[src/rtl/campus_bus_scheduler_if.sv]
// Scheduler-to-students bundle: level requests in, boarding and drop-off status out.
// Latency: none, wires only.
// Backpressure: none; requests are level-held by the students until served.
interface campus_bus_scheduler_if #(
    parameter int N_STUDENTS = 4,
    parameter int CAPACITY   = 2
);
    localparam int CW = $clog2(CAPACITY + 1);

    logic [N_STUDENTS-1:0] req;
    logic [N_STUDENTS-1:0] bus;
    logic [N_STUDENTS-1:0] arrive;
    logic [N_STUDENTS-1:0] riding;
    logic [CW-1:0]         count;
    logic [1:0]            state_out;
    logic                  busy;

    // Student side: raises requests, watches the bus.
    modport master (
        output req,
        input  bus, arrive, riding, count, state_out, busy
    );

    // Scheduler side.
    modport slave (
        input  req,
        output bus, arrive, riding, count, state_out, busy
    );
endinterface

[src/rtl/campus_bus_scheduler.sv]
// Round-robin trip scheduler sharing one bus of CAPACITY seats among N students.
// Latency: first bus pulse two edges after req rises in IDLE, then at most one grant per cycle.
// Backpressure: no stall input; requests seen during TRAVEL/UNLOAD wait for the next trip.
module campus_bus_scheduler #(
    parameter int N_STUDENTS    = 4,
    parameter int CAPACITY      = 2,
    parameter int TRAVEL_CYCLES = 3
) (
    input  logic                  clk,
    input  logic                  rst,
    campus_bus_scheduler_if.slave sb
);
    localparam int PW = (N_STUDENTS > 1) ? $clog2(N_STUDENTS) : 1;
    localparam int CW = $clog2(CAPACITY + 1);
    localparam int TW = (TRAVEL_CYCLES > 1) ? $clog2(TRAVEL_CYCLES) : 1;
    localparam logic [TW-1:0] TIMER_LOAD = TW'(TRAVEL_CYCLES - 1);
    localparam logic [CW-1:0] CAP        = CW'(CAPACITY);
    localparam logic [PW-1:0] LAST_IDX   = PW'(N_STUDENTS - 1);

    typedef enum logic [1:0] {
        IDLE   = 2'd0,
        BOARD  = 2'd1,
        TRAVEL = 2'd2,
        UNLOAD = 2'd3
    } state_t;

    state_t state;
    state_t state_nxt;

    // Registered outputs and their next values.
    logic [N_STUDENTS-1:0] grant_pulse, grant_pulse_nxt;
    logic [N_STUDENTS-1:0] drop_mask,   drop_mask_nxt;
    logic [N_STUDENTS-1:0] rider_mask,  rider_mask_nxt;
    logic [CW-1:0]         rider_count, rider_count_nxt;
    logic                  busy_flag;

    // Internal state.
    logic [PW-1:0]         rr_ptr, rr_ptr_nxt;
    logic [TW-1:0]         timer,  timer_nxt;

    // Grant selection.
    logic [N_STUDENTS-1:0] eligible;
    logic [N_STUDENTS-1:0] grant_oh;
    logic [PW-1:0]         grant_idx;
    logic                  grant_vld;
    logic                  last_seat;
    logic [PW:0]           scan_idx;

    // Pick the first eligible student at or after rr_ptr, wrapping; riders are never eligible.
    always_comb begin
        eligible  = sb.req & ~rider_mask;
        grant_vld = 1'b0;
        grant_idx = '0;
        scan_idx  = '0;
        for (int k = 0; k < N_STUDENTS; k++) begin
            scan_idx = {1'b0, rr_ptr} + (PW+1)'(k);
            if (scan_idx >= (PW+1)'(N_STUDENTS)) begin
                scan_idx = scan_idx - (PW+1)'(N_STUDENTS);
            end
            if (!grant_vld && eligible[scan_idx[PW-1:0]]) begin
                grant_vld = 1'b1;
                grant_idx = scan_idx[PW-1:0];
            end
        end
        grant_oh = '0;
        if (grant_vld) begin
            grant_oh[grant_idx] = 1'b1;
        end
        // Depart once the bus is full or nobody else is left waiting.
        last_seat = (rider_count + CW'(1) == CAP) || ((eligible & ~grant_oh) == '0);
    end

    // State register.
    always_ff @(posedge clk or posedge rst) begin
        if (rst) begin
            state <= IDLE;
        end else begin
            state <= state_nxt;
        end
    end

    // Next-state decision.
    always_comb begin
        state_nxt = state;
        case (state)
            IDLE: begin
                if (|sb.req) begin
                    state_nxt = BOARD;
                end
            end
            BOARD: begin
                if (grant_vld) begin
                    if (last_seat) begin
                        state_nxt = TRAVEL;
                    end
                end else begin
                    // Everyone withdrew: leave with whoever boarded, or give up the trip.
                    state_nxt = (rider_count != '0) ? TRAVEL : IDLE;
                end
            end
            TRAVEL: begin
                if (timer == '0) begin
                    state_nxt = UNLOAD;
                end
            end
            UNLOAD: begin
                state_nxt = IDLE;
            end
            default: begin
                state_nxt = IDLE;
            end
        endcase
    end

    // Next values of the registered outputs, pointer and travel timer.
    always_comb begin
        grant_pulse_nxt = '0;
        drop_mask_nxt   = '0;
        rider_mask_nxt  = rider_mask;
        rider_count_nxt = rider_count;
        rr_ptr_nxt      = rr_ptr;
        timer_nxt       = timer;
        case (state)
            BOARD: begin
                if (grant_vld) begin
                    grant_pulse_nxt = grant_oh;
                    rider_mask_nxt  = rider_mask | grant_oh;
                    rider_count_nxt = rider_count + CW'(1);
                    rr_ptr_nxt      = (grant_idx == LAST_IDX) ? '0 : grant_idx + PW'(1);
                end
                if (state_nxt == TRAVEL) begin
                    timer_nxt = TIMER_LOAD;
                end
            end
            TRAVEL: begin
                if (timer == '0) begin
                    drop_mask_nxt = rider_mask;
                end else begin
                    timer_nxt = timer - TW'(1);
                end
            end
            UNLOAD: begin
                rider_mask_nxt  = '0;
                rider_count_nxt = '0;
            end
            default: begin
            end
        endcase
    end

    // Output, pointer and timer registers; reset drops all riders without an arrive pulse.
    always_ff @(posedge clk or posedge rst) begin
        if (rst) begin
            grant_pulse <= '0;
            drop_mask   <= '0;
            rider_mask  <= '0;
            rider_count <= '0;
            rr_ptr      <= '0;
            timer       <= '0;
            busy_flag   <= 1'b0;
        end else begin
            grant_pulse <= grant_pulse_nxt;
            drop_mask   <= drop_mask_nxt;
            rider_mask  <= rider_mask_nxt;
            rider_count <= rider_count_nxt;
            rr_ptr      <= rr_ptr_nxt;
            timer       <= timer_nxt;
            busy_flag   <= (state_nxt != IDLE);
        end
    end

    assign sb.bus       = grant_pulse;
    assign sb.arrive    = drop_mask;
    assign sb.riding    = rider_mask;
    assign sb.count     = rider_count;
    assign sb.state_out = state;
    assign sb.busy      = busy_flag;
endmodule
[src/flat_wrapper.sv]
// flat-port wrapper written by rule: the top's interface ports become plain ports
module campus_bus_scheduler_flat 
#(
    parameter int N_STUDENTS    = 4,
    parameter int CAPACITY      = 2,
    parameter int TRAVEL_CYCLES = 3
)
  (clk, rst, sb_req, sb_bus, sb_arrive, sb_riding, sb_count, sb_state_out, sb_busy);
  campus_bus_scheduler_if #(.N_STUDENTS(N_STUDENTS), .CAPACITY(CAPACITY)) sb_i ();
  input  logic clk;
  input  logic rst;
  input wire logic [$bits(sb_i.req)-1:0] sb_req;
  output wire logic [$bits(sb_i.bus)-1:0] sb_bus;
  output wire logic [$bits(sb_i.arrive)-1:0] sb_arrive;
  output wire logic [$bits(sb_i.riding)-1:0] sb_riding;
  output wire logic [$bits(sb_i.count)-1:0] sb_count;
  output wire logic [$bits(sb_i.state_out)-1:0] sb_state_out;
  output wire logic [$bits(sb_i.busy)-1:0] sb_busy;
  assign sb_i.req = sb_req;
  assign sb_bus = sb_i.bus;
  assign sb_arrive = sb_i.arrive;
  assign sb_riding = sb_i.riding;
  assign sb_count = sb_i.count;
  assign sb_state_out = sb_i.state_out;
  assign sb_busy = sb_i.busy;
  campus_bus_scheduler #(.N_STUDENTS(N_STUDENTS), .CAPACITY(CAPACITY), .TRAVEL_CYCLES(TRAVEL_CYCLES)) u_core (.clk(clk), .rst(rst), .sb(sb_i));
endmodule
[config.mk]
export PLATFORM = ihp-sg13g2
export DESIGN_NAME = campus_bus_scheduler_flat
export DESIGN_NICKNAME = d
export VERILOG_FILES = /design/src/rtl/campus_bus_scheduler_if.sv /design/src/rtl/campus_bus_scheduler.sv /design/src/flat_wrapper.sv
export SDC_FILE = /design/constraint.sdc
export NUM_CORES = 1
export LEC_CHECK = 0
export BUFFER_PORTS_ARGS = -buffer_cell sg13g2_buf_2
export CORE_MARGIN = 24
export CORE_UTILIZATION = 50
export DETAILED_ROUTE_END_ITERATION = 16
export PLACE_DENSITY = 0.75
export REMOVE_ABC_BUFFERS = 1
export SLEW_MARGIN = 40
export SYNTH_ARGS = -nofsm -noshare
export SYNTH_HDL_FRONTEND = slang
export SYNTH_SLANG_ARGS = --single-unit
[constraint.sdc]
create_clock -name clk -period 1.5 [get_ports clk]
set_clock_uncertainty 0.1 [all_clocks]
set_input_delay 0 -clock clk [delete_from_list [all_inputs] [get_ports clk]]
set_output_delay 0 -clock clk [all_outputs]
set_load 0.02 [all_outputs]
==> results by stage, run 1 <==
Status:
- The run finished with clean final reports.

CTS:
- The longest clock path from root to sink contains 2 buffers.
- The H-tree was split into 2 levels.
- After clock tree synthesis, the setup repair step added 0 buffers.
- The tree is rooted in a buf_2.
- The number of CTS-inserted buffers is 5.
- Clock-pin slew was measured on the worst setup and hold paths at 80 ps.
- The clock tree from TritonCTS is built.
- The number of clock sinks seen by CTS is 21.
- Gates resized during post-CTS repair numbered 0.
- Clock latency on the worst-skew pair, taken at its later pin, is 200 ps.

Logic synthesis:
- After synthesis, the most frequently instantiated cells are dfrbpq_1, o21ai_1, nand2_1, nor2_1.
- The share of the Yosys chip area taken by registers is 0.527.
- The mean post-synth cell area is 16.3 sq um.
- Summed over all instances, the cell type with the most area after synthesis is dfrbpq_1.
- Synthesis inferred 21 register bits.
- The fraction of synthesized cell area taken by the top area cell type is 0.527.
- The number of distinct library cells after synthesis is 22.
- In the synthesized netlist the dominant register cell turns out to be dfrbpq_1.
- The most frequent cell after synthesis is dfrbpq_1.
- For this run, the number of Yosys warnings is 1.
- The cell area after synthesis is 0.00195 sq mm.
- The synthesized instance count is 120.
- Yosys attributes the largest share of cell area to dfrbpq_1, o21ai_1, nand2_1.

Floorplan:
- During I/O placement, the number of pins put on the boundary was 23.
- The cell row count is 15.
- The area of the core is 0.00354 sq mm.
- The initial core utilization is 0.552.
- The full die area is 0.0122 sq mm.
- The number of well taps is 0.
- The height of the die is 110 microns.
- From left edge to right edge, the die measures 110 microns.

Final layout:
- The area growth from synthesis to layout is 15.9%.
- Summing all multi-input logic gate instances after layout gives 871 sq um.
- The filler cell count in the final layout is 185.
- The layout cell share with drive strength beyond 1 is 0.208.
- The sequential standard cell area is 0.00103 sq mm.
- The number of nets in the layout is 159.
- The antenna cell count is 0.
- The final core utilization is 0.639.

Pwr:
- The relative contribution of combinational cells to total power is 0.369.
- The maximum vdd drop is 4.64 mV.
- The leakage component of the power is 91.5 nW.
- The switching part of the total power is 0.325.
- Of the total power, registers draw 0.541.
- The internal power component is 0.00145 W.
- For this design the ratio of total power to cell area is 946 mW/mm^2.
- The share of power burned in the clock network is 0.090.
- The analysis attributes to net switching a power of 0.000695 W.

Placement:
- The placer's final routability congestion estimate is 0.499.
- Buffers placed on the I/O ports in this run total 22.
- The estimated wirelength of the detail-placed design is 2880 microns.

STA:
- The number of max-fanout violations in the final report came to 0.
- Subtracting the final worst setup slack from the clock period gives 1260 ps.
- The portion of the clock cycle consumed by the worst path in the final layout is 0.840.
- The final setup TNS is 0 ps.
- The count of final hold-check violations is 0.
- The final number of max-transition violations is 0.
- Setup repair after global routing left no endpoint under its margin.
- The number of setup violations in the final report is 0.
- In this run the tightest slew margin relative to its limit is 0.902.
- The maximum achievable frequency is 793 MHz.
- For the pin with the worst max-slew slack, the measured transition is 246 ps.

Route:
- The number of remaining DRC errors is 0.
- For this run, the detailed router's first-pass iteration total came to 4.
- Summing over every cut layer, the via total after detailed routing is 969.
- The total wire length is 3630 microns.
- Dividing the detail-routed wire length by the instance count gives 23.6 microns.
- The count of nets left with antenna violations once routing finished came out at 0.
- The violation count after the first detailed-route iteration is 90.
- The via density per instance is 6.29.

Setup path:
- The critical path in this run is classified as flop to flop.
- For the worst setup path, the data required time is 1480 ps.
- The launching element type of the critical path is a flop.
- The type of destination of the critical path is a flop.
- The critical-path maximum fanout is 5.
- Data on the critical path arrives at its endpoint at 1240 ps.

Global routing:
- The first-pass GRT wire length is 6060 microns.
- The initial antenna violation count is 0.
- The maximum number of pins on one net before global-route repair is 9.
- After global routing the overflow that remains totals 0.
- The number of global-route vias before repair is 971.
- In the global route stage, overall resource usage came out at 0.0439.

Job:
- The number of max-capacitance violations reported is 0.

Hold path:
- The class of the worst hold path is input pin to flop.
registers in the layout, indices dropped and copies added, names as in the netlist:
| register | count |
|---|---|
| u_core.sb.busy | 1 |
| u_core.sb.riding | 4 |
| u_core.sb.state_out | 2 |
| u_core.timer | 2 |
| u_core.sb.count | 2 |
| u_core.sb.bus | 4 |
| u_core.sb.arrive | 4 |
| u_core.rr_ptr | 2 |
layer usage:
metal / GRT usage / wire (microns) / part of all wire
Metal5: 0 / 0 / 0
Metal3: 0.0736 / 1790 / 0.49
Metal4: 0 / 52 / 0.014
Metal2: 0.106 / 1790 / 0.49
worst paths after layout:
kind	from	end	slack, ps	cells after the start
hold / removal	sb_req[2]	u_core.sb.bus[2]$_DFF_PP0_	10	4
max in group asynchronous	rst	u_core.sb.riding[1]$_DFFE_PP0P_	600	4
setup reg to reg	u_core.sb.riding[3]$_DFFE_PP0P_	u_core.timer[0]$_DFFE_PP0P_	240	5
min in group asynchronous	rst	u_core.sb.state_out[0]$_DFF_PP0_	380	3
setup / recovery	u_core.sb.riding[3]$_DFFE_PP0P_	u_core.timer[0]$_DFFE_PP0P_	240	5
hold reg to reg	u_core.timer[1]$_DFFE_PP0P_	u_core.timer[1]$_DFFE_PP0P_	230	2
cell families after synthesis:
kind of cell,synth area share
flops,0.527
compound gates,0.170
mux,0.00929
simple gates,0.267
buf+inv,0.0270
through the flow:
stage	instances	power, W	hold WS, ps	cell area [sq um]	worst slack, ps
floorplan	118	0.00170	19.9	1940	338
global placement	144	0.00195	133	2170	319
detailed placement	144	0.00196	139	2170	285
CTS	153	0.00215	2.15	2250	240
global route	154	0.00229	1.17	2260	178
finish	154	0.00214	9.54	2260	239
cells in the final DEF (no fill, tap or decap), drive strengths merged:
master,instances
a21oi,7
nand3,1
nor2b,7
nor2,10
nor3,4
a221oi,4
a21o,4
nor4,2
nand4,1
dfrbpq,21
nand3b,2
mux2,1
or2,2
buf,31
dlygate4sd3,2
or4,2
nand2b,7
and2,6
a22oi,3
inv,10
nand2,13
o21ai,14
power groups by stage:
stage          sequential (W)  clock, W  combinational, W
4_1_cts               0.00116  0.000201          0.000791
2_1_floorplan         0.00124         0          0.000457
5_1_grt               0.00118  0.000229          0.000886
3_5_place_dp          0.00117         0          0.000786
6_report              0.00116  0.000192          0.000790
3_3_place_gp          0.00117         0          0.000784
worst max-delay path: stages, from the launching register on:
cell	delay (ps)
dfrbpq_1	250
nand2b_1	120
nand4_1	250
o21ai_1	180
nand2b_2	130
a21o_1	100
final cells by class:
class,count,area share
clock buffer,5,0.0200
clock inverter,3,0.00722
inverter,7,0.0168
multi-input combinational,90,0.385
sequential,21,0.455
timing repair buffer,28,0.116
timing repair:
action	4_1_cts	5_1_grt
endpoints found under the hold margin	1	1
hold buffers	1	1
setup endpoints to repair	0	0
No activity file was read; power rests on OpenSTA's default activity.
==> inputs of run 2 (changes only) <==
- CORE_UTILIZATION: 50 -> 49
- PLACE_DENSITY: 0.75 -> 0.76
- clock period: 1.5 -> 1.1 ns (I/O delays scaled with it)
==> run 2 against run 1 <==
The run now ends with setup timing unresolved. Power up 44%. Fmax up 15%. Flip-flop and latch count unchanged. Combinational power up 59%. Utilization down 1.0 points. Global-route usage up 0.49 points. Worst setup slack worse by 240 ps. Register-to-register slack worse by 240 ps. Sequential share of layout area down 2.2 points. Critical path depth down 1. Via count up 5.7%. Highest routed layer unchanged.
==> results by stage, run 2 (synthesis gave the netlist of run 1 again) <==
STA:
- Setup repair after global routing could not meet its margin everywhere.
- After routing, the total negative slack on setup checks comes to -0.849 ps.
- The worst hold margin is 42.9 ps.
- The final critical-path required period is 1100 ps.
- The number of setup violations in the final report is 2.
- The final number of max-transition violations is 0.
- The worst max-slew margin expressed relative to the limit is 0.905.
- The number of max-fanout violations in the final report is 0.
- The count of final hold-check violations came to 0.
- The maximum achievable frequency is 909 MHz.
- Across all setup checks in the final design, the least slack found is -0.485 ps.
- The actual transition at the worst max-transition pin is 237 ps.
- The portion of the clock cycle consumed by the worst path in the final layout is 1.00.

Setup path:
- Data arrives at the worst endpoint at 1050 ps.
- The worst setup path is of the flop to flop kind.
- STA classifies the critical path endpoint as a flop.
- The worst setup path is launched from a flop.
- At the worst endpoint, the required time is 1050 ps.
- The critical-path maximum fanout is 5.

Final layout:
- Leaving out fill and tap cells, the most frequent cell in the layout is buf_2.
- Once layout is complete, the cells apart from fillers number 168.
- The antenna cell count is 0.
- The layout cell share with drive strength beyond 1 is 0.250.
- Once layout is complete, the utilization of the core stands at 0.629.
- After filler insertion, the fill cell instance count of the layout stands at 218.
- The layout overhead on the synthesized area is 22.6%.
- Leaving out fill and tap cells, the most frequent cells in the layout are buf_2, dfrbpq_1, o21ai_1, buf_1, nand2_1.
- The finished cells cover 0.00239 sq mm.
- The number of nets in the layout is 173.

CTS:
- The clock reaches the later pin of the worst-skew pair after 200 ps.
- CTS saw 21 sinks.
- The clock tree root buffer cell is buf_2.
- The deepest level of the CTS H-tree is 2.
- TritonCTS built the clock tree.
- The number of CTS-inserted buffers is 5.
- The buffer depth of the longest clock path is 2.
- The clock-pin slew on the worst setup and hold paths is 60 ps.
- After clock tree synthesis, the flow added hold-fix buffers numbering 0.

Pwr:
- In this run the power density over the cells is 1290 mW/mm^2.
- The maximum vdd drop is 6.01 mV.
- The leakage component of the power is 97.3 nW.

Global routing:
- The combined global-route utilization of all metal layers is 0.0489.
- The first-pass GRT wire length is 6580 microns.
- The total overflow left after global routing is 0.
- The number of global-route vias before repair is 1,053.
- The initial antenna violation count is 0.
- The maximum number of pins on one net before global-route repair is 9.

Placement:
- Detailed placement finished with a half-perimeter wire length of 3250 microns.
- The placer's final routability congestion estimate is 0.522.
- The number of placed instances, taps included is 158.
- The count of buffers added on input and output ports is 22.
- Once placement finished, the instance area stood at 0.00227 sq mm.

Floorplan:
- The full die area is 0.0123 sq mm.
- The height of the die is 111 microns.
- For this configuration, the core starts out at a cell density of 0.513.
- 23 I/O pins were placed.
- The area of the core is 0.00380 sq mm.
- In this run the horizontal extent of the chip is 111 microns.
- The floorplan has 16 rows.
- During tapcell insertion the tool placed 0 well taps.

Route:
- The total wire length is 4080 microns.
- Dividing the detail-routed wire length by the instance count gives 24.3 microns.
- Detailed routing inserted a total of 1,024 vias.
- Using the TritonRoute via totals, the vias-per-cell ratio works out to 6.10.
- In this run the remaining antenna-violating nets after routing total 0.
- The number of remaining DRC errors is 0.
- The violation count after the first detailed-route iteration is 90.
- The detailed-routing iteration count for the pre-antenna-repair pass is 4.

Hold path:
- The tightest min-delay check is of the input pin to flop type.

Job:
- Max-cap violations in this run came to 0.

Status:
- The flow ran to the end, but the final reports show violations.
- The checks that failed: setup timing.
[run 2: changes by cell type in the layout (fill, tap and decap cells not counted), sizes merged]
cell,before,now
buf,31,47
dlygate4sd3,2,0
[run 2: timing repair]
item	CTS	global route
gates resized for setup	1	9
pin swaps	2	5
endpoints found under the hold margin	0	0
endpoints found under the setup margin	2	16
gates cloned	0	0
setup buffers	3	0
[run 2: critical path, stage by stage, from the launching register on]
cell and delay [ps]:
dfrbpq_2 210, nor2b_1 200, nor3_1 100, or4_1 230, o21ai_1 120
[run 2: worst paths after layout]
kind	start	end	slack, ps	depth (start not counted)
hold reg to reg	u_core.sb.riding[3]$_DFFE_PP0P_	u_core.sb.arrive[3]$_DFF_PP0_	200	1
setup / recovery	u_core.sb.riding[0]$_DFFE_PP0P_	u_core.sb.state_out[0]$_DFF_PP0_	-0.5	4
min in group asynchronous	rst	u_core.sb.busy$_DFF_PP0_	50	2
hold / removal	sb_req[1]	u_core.sb.bus[1]$_DFF_PP0_	40	4
setup reg to reg	u_core.sb.riding[0]$_DFFE_PP0P_	u_core.sb.state_out[0]$_DFF_PP0_	-0.5	4
max in group asynchronous	rst	u_core.sb.arrive[2]$_DFF_PP0_	640	3
[run 2: per-stage QoR]
stage | setup WS (ps) | power, W
floorplan | -62.0 | 0.00231
global placement | 7.57 | 0.00274
detailed placement | -17.7 | 0.00277
CTS | 5.21 | 0.00305
global route | -74.3 | 0.00329
finish | -0.485 | 0.00309
[run 2: final cells by class]
cell class / instances / area, sq um / share of cell area
flip-flops and latches: 21 / 1040 / 0.433
clock inverters: 3 / 16.3 / 0.00682
clock buffers: 5 / 45.4 / 0.0190
repair buffers: 42 / 385 / 0.161
inverters: 7 / 38.1 / 0.0159
multi-input cells: 90 / 873 / 0.365
[run 2: report_power, final]
group / total, W / switching (W) / internal [W]
Combinational: 0.00126 / 0.000705 / 0.000554
Sequential: 0.00157 / 0.000148 / 0.00142
Clock: 0.000258 / 0.000159 / 0.0000988
[run 2: routing by layer]
metal | vias to the layer above | part of all wire | global-route usage | wire length (microns)
Metal2 | 465 | 0.54 | 0.131 | 2190
Metal1 | 529 | - | - | -
Metal5 | - | 0 | 0 | 0
Metal4 | 0 | 0.029 | 0 | 120
Metal3 | 30 | 0.43 | 0.0716 | 1770
==> inputs of run 3 (changes only) <==
- BUFFER_PORTS_ARGS: -buffer_cell sg13g2_buf_2 -> -buffer_cell sg13g2_buf_4
==> run 3 against run 2 <==
The flow still finishes with violations (setup timing). Non-clock buffer count rose by 2. Sequential share of layout area fell by 2.8 points. Cell area rose by 7.0%. Register-to-register slack got worse by 20 ps. Die area did not move. Critical path depth rose by 2. Largest power group unchanged.
==> results by stage, run 3 (synthesis gave the netlist of run 1 again) <==
Status:
- The checks that failed: setup timing.
- The run finished, with violations left.

Final layout:
- The layout cell share with drive strength beyond 1 is 0.265.
- Compared with the post-synthesis result, the final layout area differs by 31.1%.
- The repair_antennas step left the layout with diodes totalling 0.
- The top cell types in the final layout, fill and taps aside, are buf_4, dfrbpq_1, buf_1.
- At the end of the flow, the number of nets in the layout was 175.
- The most common library cell in the layout ignoring fill and taps is buf_4.
- After the flow finishes, the layout carries non-filler instances totaling 170.
- The final core utilization is 0.673.

Floorplan:
- The die covers 0.0123 sq mm.
- The design received a total of 0 well taps at floorplan.
- The core region is 0.00380 sq mm.
- The floorplan die width is 111 microns.
- Pin placement for this block handled 23 I/O pins.
- Measured along the y axis, the die boundary spans 111 microns.
- For this configuration, the core starts out at a cell density of 0.513.
- The initialized floorplan defines 16 standard-cell rows.

CTS:
- TritonCTS built the clock tree.
- The clock latency on the worst-skew pair is 190 ps.
- The number of hold buffers added after CTS was 0.
- The tree is rooted in a buf_2.
- The clock passes through at most 2 buffers.
- The number of CTS-inserted buffers is 5.
- After clock tree synthesis, the clock-pin slew on the worst setup and hold paths is 70 ps.
- The H-tree was split into 2 levels.
- The number of clock sinks seen by CTS is 21.

Setup path:
- The kind of cell with the highest combined delay on the critical path is simple AND/OR/NAND/NOR gates.
- Of all nets on the critical path, the largest fanout is 4.
- The worst register-to-register path ends at u_core.timer[0]$_DFFE_PP0P_.
- STA puts the critical path data required time at 1080 ps.
- Data on the critical path arrives at its endpoint at 1110 ps.
- In this run the critical register-to-register path is launched from u_core.sb.riding[2]$_DFFE_PP0P_.
- Among the stages of the critical path, the cell type that occurs most often is nand2b_2.
- The largest stage delay on the critical path is 220 ps.
- The worst setup path is captured at a flop.
- The worst setup path is launched from a flop.
- The class of the most critical setup path is flop to flop.
- For flop-to-flop paths, the worst setup slack is -20 ps.
- The slowest stage of the critical path belongs to the cell dfrbpq_2.
- The critical path goes through nand2b_2, nand4_1, buf_2, o21ai_1, nand2b_2, a21o_1.
- The number of buffers and inverters on the critical path is 1.
- The number of cells traversed by the worst register-to-register path is 6.

STA:
- The number of setup violations in the final report is 2.
- The worst setup margin is -23.0 ps.
- The number of max-fanout violations in the final report came to 0.
- The count of final hold-check violations is 0.
- After layout, the minimum clock period comes to 1120 ps.
- The worst hold margin is 29.2 ps.
- The final number of max-transition violations came to 0.
- Summed over all failing endpoints, the final setup total negative slack is -35.6 ps.
- Headroom to the max-slew limit came out at 0.917.
- The actual transition at the worst max-transition pin is 207 ps.
- For this run, the top clock speed supported by timing is 890 MHz.
- Setup repair after global routing could not meet its margin everywhere.
- The portion of the clock cycle consumed by the worst path in the final layout is 1.02.

Placement:
- The number of placed instances, taps included is 158.
- The post-place setup slack is -19.1 ps.
- The congestion estimate from routability-driven global placement came to 0.501.
- The count of buffers inserted at the top-level ports is 22.
- The wire-length estimate of the detail-placed layout is 3280 microns.

Pwr:
- The leakage component of the power is 96.6 nW.
- The power per cell area is 1250 mW/mm^2.
- VDD sags by at most 6.46 mV.

Route:
- Dividing the detail-routed wire length by the instance count gives 24.4 microns.
- The routed layout has 1,080 vias.
- In the routed design, unresolved DRC markers number 0.
- The detailed-routing iteration count for the pre-antenna-repair pass is 4.
- Wires add up to 4140 microns.
- Once detail routing completed, the nets flagged for antenna violations numbered 0.
- The violation count after the first detailed-route iteration is 164.
- The via density per instance is 6.35.

Job:
- The number of max-capacitance violations reported is 0.

Global routing:
- Entering global routing, the biggest net connects 9 pins.
- The initial antenna violation count was 0.
- The combined global-route utilization of all metal layers is 0.0474.
- The number of global-route vias before repair is 1,028.
- The overflow left after global routing is 0.
- The first global-routing pass estimated 6490 microns of wire.

Hold path:
- The worst hold path terminates at u_core.sb.bus[1]$_DFF_PP0_.
- The class of the worst hold path is input pin to flop.
- The instance count along the most critical hold path is 4.
- In this run the most critical hold path is launched from sb_req[1].
## run 3: cell types whose count changed in the layout (fill, tap and decap cells not counted), sizes merged
cell,before,now
buf,47,49
## run 3: worst max path at each step
stage	start	endpoint	cells past startpoint
6_report	u_core.sb.riding[2]$_DFFE_PP0P_	u_core.timer[0]$_DFFE_PP0P_	6
5_1_grt	u_core.sb.riding[2]$_DFFE_PP0P_	u_core.timer[0]$_DFFE_PP0P_	6
4_1_cts	u_core.rr_ptr[1]$_DFFE_PP0P_	u_core.sb.riding[3]$_DFFE_PP0P_	5
3_5_place_dp	u_core.sb.riding[2]$_DFFE_PP0P_	u_core.sb.riding[3]$_DFFE_PP0P_	6
3_3_place_gp	u_core.sb.riding[2]$_DFFE_PP0P_	u_core.sb.riding[3]$_DFFE_PP0P_	6
2_1_floorplan	u_core.sb.riding[2]$_DFFE_PP0P_	u_core.timer[0]$_DFFE_PP0P_	5
## run 3: cell type report
| cell class | instances | area (sq um) |
|---|---|---|
| inverter | 7 | 38.1 |
| clock inverter | 3 | 16.3 |
| multi-input combinational | 90 | 885 |
| timing repair buffer | 44 | 539 |
| clock buffer | 5 | 45.4 |
| fill | 186 | 1240 |
| sequential | 21 | 1040 |
## run 3: routing by layer
| layer | track usage | wire (microns) |
|---|---|---|
| Metal2 | 0.122 | 2140 |
| Metal3 | 0.0731 | 1810 |
| Metal4 | 0 | 185 |
| Metal5 | 0 | 4 |
## run 3: tightest hold or removal path: stages
cell,delay (ps)
buf_4,60
nand2b_2,40
buf_1,110
nor4_1,60
## run 3: per-stage QoR
stage                     power, W  area, sq um
after global routing       0.00340         2560
final                      0.00320         2560
after floorplan            0.00231         1940
after CTS                  0.00314         2480
after global placement     0.00282         2410
after detailed placement   0.00287         2410
## run 3: power breakdown
| group | switching (W) | total, W | internal (W) |
|---|---|---|---|
| sequential | 0.000151 | 0.00157 | 0.00142 |
| clock | 0.000160 | 0.000259 | 0.0000990 |
| combinational | 0.000718 | 0.00137 | 0.000653 |
| total | 0.00103 | 0.00320 | 0.00218 |
## run 3: timing repair
action / in CTS / in global routing
resized for setup: 4 / 9
setup buffers: 0 / 4
pin swaps: 2 / 5
endpoints found under the setup margin: 4 / 13
